[config.mk]
export PLATFORM = asap7
export DESIGN_NAME = router_dst_port
export DESIGN_NICKNAME = d
export VERILOG_FILES = /design/src/rtl/router_dst_port.sv
export SDC_FILE = /design/constraint.sdc
export NUM_CORES = 1
export LEC_CHECK = 0
export BUFFER_PORTS_ARGS = -buffer_cell BUFx4_ASAP7_75t_R
export CORE_AREA = 1.2 1.2 22.7 22.9
export CORNER = WC
export CTS_CLUSTER_DIAMETER = 20
export CTS_CLUSTER_SIZE = 10
export DETAILED_ROUTE_END_ITERATION = 8
export DIE_AREA = 0 0 23.9 24.1
export PLACE_DENSITY_LB_ADDON = 0.2
export SYNTH_ARGS = -nofsm -noshare
export SYNTH_HDL_FRONTEND = slang
export SYNTH_SLANG_ARGS = --single-unit
export TNS_END_PERCENT = 30
[constraint.sdc]
# times in ps, capacitances in fF
create_clock -name clk -period 1438 [get_ports clk]
set_clock_uncertainty 5 [all_clocks]
set_input_delay 287.6 -clock clk [delete_from_list [all_inputs] [get_ports clk]]
set_output_delay 287.6 -clock clk [all_outputs]
set_load 1 [all_outputs]
[src/rtl/router_dst_port.sv]
// rtl/router_dst_port.sv - destination-side output FIFO with lfd tagging and optional stall flush
// Optional feature macro: ROUTER_DST_TIMEOUT_EN (stall-timeout soft reset).
module router_dst_port #(
    parameter int DATA_W  = 8,
    parameter int DEPTH   = 16,
    parameter int TIMEOUT = 30
) (
    input  logic              clk,
    input  logic              rst,
    input  logic              wr_en,
    input  logic [DATA_W-1:0] din,
    input  logic              lfd,
    output logic              full,
    input  logic              rd_en,
    output logic [DATA_W-1:0] dout,
    output logic              sop_out,
    output logic              vld_out,
    output logic              ovf,
    output logic              soft_rst
);

    localparam int AW = $clog2(DEPTH);

    logic [DATA_W:0]   mem_q [DEPTH];
    logic [AW-1:0]     wptr_q, wptr_d;
    logic [AW-1:0]     rptr_q, rptr_d;
    logic [AW:0]       count_q, count_d;
    logic [DATA_W-1:0] dout_q, dout_d;
    logic              sop_q, sop_d;
    logic              ovf_q, ovf_d;
    logic              soft_rst_q, soft_rst_d;
    logic              wr_acc, rd_acc, flush;

    assign full     = (count_q == (AW+1)'(DEPTH));
    assign vld_out  = (count_q != '0);
    assign dout     = dout_q;
    assign sop_out  = sop_q;
    assign ovf      = ovf_q;
    assign soft_rst = soft_rst_q;

`ifdef ROUTER_DST_TIMEOUT_EN
    localparam int SW = $clog2(TIMEOUT);
    localparam logic [SW-1:0] STALL_LAST = SW'(TIMEOUT - 1);

    logic [SW-1:0] stall_cnt_q, stall_cnt_d;
    logic          stalled;

    always_comb begin
        stalled     = vld_out && !rd_en;
        flush       = stalled && (stall_cnt_q == STALL_LAST);
        stall_cnt_d = '0;
        if (stalled && !flush) begin
            stall_cnt_d = stall_cnt_q + SW'(1);
        end
    end

    always_ff @(posedge clk or posedge rst) begin
        if (rst) begin
            stall_cnt_q <= '0;
        end else begin
            stall_cnt_q <= stall_cnt_d;
        end
    end
`else
    logic unused_timeout;
    assign unused_timeout = (TIMEOUT > 1);
    assign flush          = 1'b0;
`endif

    // A flush edge never has rd_en set, so only the write side needs masking.
    assign wr_acc = wr_en && !full && !flush;
    assign rd_acc = rd_en && vld_out;

    always_comb begin
        wptr_d     = wptr_q;
        rptr_d     = rptr_q;
        count_d    = count_q;
        dout_d     = dout_q;
        sop_d      = sop_q;
        ovf_d      = ovf_q;
        soft_rst_d = flush;
        if (flush) begin
            wptr_d  = '0;
            rptr_d  = '0;
            count_d = '0;
            dout_d  = '0;
            sop_d   = 1'b0;
        end else begin
            if (wr_en && full) begin
                ovf_d = 1'b1;
            end
            if (wr_acc) begin
                wptr_d = wptr_q + AW'(1);
            end
            if (rd_acc) begin
                rptr_d          = rptr_q + AW'(1);
                {sop_d, dout_d} = mem_q[rptr_q];
            end
            count_d = count_q + (AW+1)'(wr_acc) - (AW+1)'(rd_acc);
        end
    end

    always_ff @(posedge clk) begin
        if (wr_acc) begin
            mem_q[wptr_q] <= {lfd, din};
        end
    end

    always_ff @(posedge clk or posedge rst) begin
        if (rst) begin
            wptr_q     <= '0;
            rptr_q     <= '0;
            count_q    <= '0;
            dout_q     <= '0;
            sop_q      <= 1'b0;
            ovf_q      <= 1'b0;
            soft_rst_q <= 1'b0;
        end else begin
            wptr_q     <= wptr_d;
            rptr_q     <= rptr_d;
            count_q    <= count_d;
            dout_q     <= dout_d;
            sop_q      <= sop_d;
            ovf_q      <= ovf_d;
            soft_rst_q <= soft_rst_d;
        end
    end

endmodule

==> results.ini <==
[outcome]
status=finished clean

[final_layout]
post_route_cells_drive_above_1_share_pct=20.0
nNetsFinal=859
layoutNonFillerInstCount=1016
utilization_pct=26.8
area_delta_synth_final_pct=7.52
n_antenna_cell=0

[logic_synthesis]
synthesis.area_um2=114
ys_warn_count=1
synth_cell_type_count=36
yosysSeqAreaShare_pct=44.5
synth_fa_ha_area_share_pct=0.179
synthSimpleGateAreaFrac_pct=21.7
synth_comb_area_leader=compound AO/OA/AOI/OAI gates
synthXorXnorAreaFrac_pct=1.27
synth_compound_gate_area_share_pct=23.2
syn_inst=847
synth_area_per_cell_um2=0.134
synth.ff_latch_count=167

[global_routing]
grt_max_degree=52
grt_pass1_vias=6130
track_usage_pct=5.28
grt_pass1_wl_um=3660
overflow=0

[routing]
final_antenna_net_count=0
vias=7133
via_per_inst=7.02
firstDrtPassIters=4
drt_iter0_drc=144
drt-total-wl_um=2510
drc_errors=0
wire_per_inst_um=2.47

[timing]
worst_slack_ps=747
period_minus_slack_ps=691
period_share_pct=48.1
maxSlewViolCount=0
setup_violations=0
hold_viol=0
tns_ps=0
rsz0062_at_grt=no
max_freq_mhz=1450
worstMarginPinSlew_ps=274
timing.hold.ws_ps=70.5
slew_headroom_pct=14.3

[floorplanning]
ios=26
die-area_um2=576
die_w_um=23.9
die_h_um=24.1
start_util_pct=24.9
num_rows=79
core_area_um2=457

[setup_path]
cpPeakStageDelay_ps=116
worstPathMaxFanout=21
rr_worst_depth=9
cp_top_family=compound AO/OA/AOI/OAI gates
cp_slowest_cell=AOI21x1
cp-start-kind=input port
cp_cell_sequence=BUFx4 > INVx1 > AOI21x1 > AND2x2 > OAI21x1 > FAx1 > INVx1 > OR4x1 > OA21x2 > XNOR2x2
crit_required_ps=1506
critPathBufInv=3
cp-startpoint=wr_en
cpMostUsedCell=INVx1
cp_num_cells=10
endpoint_kind=register
rr_startpoint=count_q[2]
worstPathArrival_ps=759
critical_path_class=input port to register

[clock_tree]
clockRootBuffer=BUFx8
cts.path.max_buffers=2
clock_latency_ps=116
post_cts.repair.setup_buffers=0
htree_num_levels=4
cts_resized=0
cts_tree=built
holdBufCountCts=0
numCtsBuffers=17
clkSlewWorstSetupHoldPaths_ps=21
cts.sinks=167

[power]
ir_worst_vdd_v=0.00147
p_per_area_mw_per_mm2=5300
p_leak_uw=1.26

[placed_design]
place_ws_ps=647
dp_hpwl_um=1540
gp_congestion=0.519
dp.cells=984
port_buffers=24

[min_path]
holdPathStages=1
hold_path.class=register to register
hp-start=mem_q[9][2]

[run]
maxCapViolCount=0

## metal layers
metal	global-route usage, %	routed length, µm	up-vias
M7	0	0	-
M6	0	0	0
M5	1.49	50	0
M2	12.8	1130	4054
M1	-	-	2810
M4	1.78	153	36
M3	9.87	1180	233
## where the power goes
part | switching (µW) | internal, µW | total [µW]
Clock | 47.1 | 85.7 | 133
Combinational | 109 | 144 | 253
Sequential | 46.5 | 215 | 262
## sequential cells by signal, summed over array words and instances, names as in the netlist
name     count
count_q      5
dout         8
mem_q      144
ovf          1
rptr_q       4
sop_out      1
wptr_q       4
## cell usage after synthesis
cell / count / share of area, %
AO21x1: 199 / 15
NOR2x1: 149 / 11
DFFHQNx1: 144 / 37
AND2x2: 60 / 4.6
INVx1: 49 / 1.9
BUFx2: 36 / 2.3
DFFASRHQNx1: 23 / 7.7
BUFx6f: 21 / 2.7
OA211x2: 20 / 2.0
NAND2x1: 19 / 1.5
AO221x1: 17 / 2.2
AND4x1: 12 / 1.1
BUFx3: 10 / 0.77
OR3x1: 10 / 0.77
AOI22x1: 9 / 1.2
XNOR2x2: 9 / 1.3
AND3x1: 8 / 0.61
AND5x1: 8 / 0.82
OR2x2: 6 / 0.46
BUFx5: 5 / 0.51
AO21x2: 4 / 0.36
AOI211x1: 4 / 0.61
BUFx12f: 4 / 0.92
OA21x2: 4 / 0.36
OAI22x1: 4 / 0.51
AOI21x1: 2 / 0.20
OAI21x1: 2 / 0.20
AND4x2: 1 / 0.10
AO32x1: 1 / 0.10
AOI221x1: 1 / 0.18
FAx1: 1 / 0.18
NOR2x2: 1 / 0.13
OR4x1: 1 / 0.090
OR5x1: 1 / 0.10
TIEHIx1: 1 / 0.038
TIELOx1: 1 / 0.038
## stage by stage
| step | total power (µW) | instance area, µm² |
|---|---|---|
| global placement | 520 | 114 |
| global route | 673 | 122 |
| floorplan | 491 | 115 |
| finish | 648 | 122 |
| detailed placement | 520 | 114 |
| CTS | 653 | 122 |
## cell usage in the layout, fill, tap and decap left out, types with 3 or more instances in the layout
cell	count
AND2x2	60
NAND2x1	19
OAI22x1	4
AO21x1	199
INVx3	4
AO21x2	4
AND4x1	12
BUFx2	9
AO221x1	17
NOR2x1	149
BUFx16f	16
INVx1	47
DFFHQNx1	144
BUFx4	24
BUFx4f	5
OR3x1	10
BUFx24	3
OA211x2	20
OA21x2	4
AOI211x1	4
AOI22x1	9
AND5x1	8
TIEHIx1	23
DFFASRHQNx1	23
AND3x1	8
OR2x2	6
XNOR2x2	9
## cell families after synthesis
kind of cell / count (synthesis)
AOI/OAI and AO/OA: 267
adders and majority gates: 1
buffers and inverters: 125
other: 2
xor gates and xnor gates: 9
DFF: 167
and+or+nand+nor: 276
## final timing paths
check / end / slack [ps]
worst max-delay path: count_q[4] / 747
worst min-delay path: mem_q[9][2] / 71
worst max register to register: count_q[4] / 801
worst min register to register: mem_q[9][2] / 71
max in group asynchronous: sop_out / 1145
min in group asynchronous: count_q[3] / 225
## area by class of cell
type,instances,area (µm²)
Multi-Input combinational cell,553,52.8
Clock inverter,6,0.744
Fill cell,2031,335
Clock buffer,26,7.28
Timing Repair Buffer,33,3.12
Tie cell,24,1.05
Sequential cell,167,50.7
Tap cell,158,4.61
Inverter,49,2.19
No activity file was read; power rests on OpenSTA's default activity.
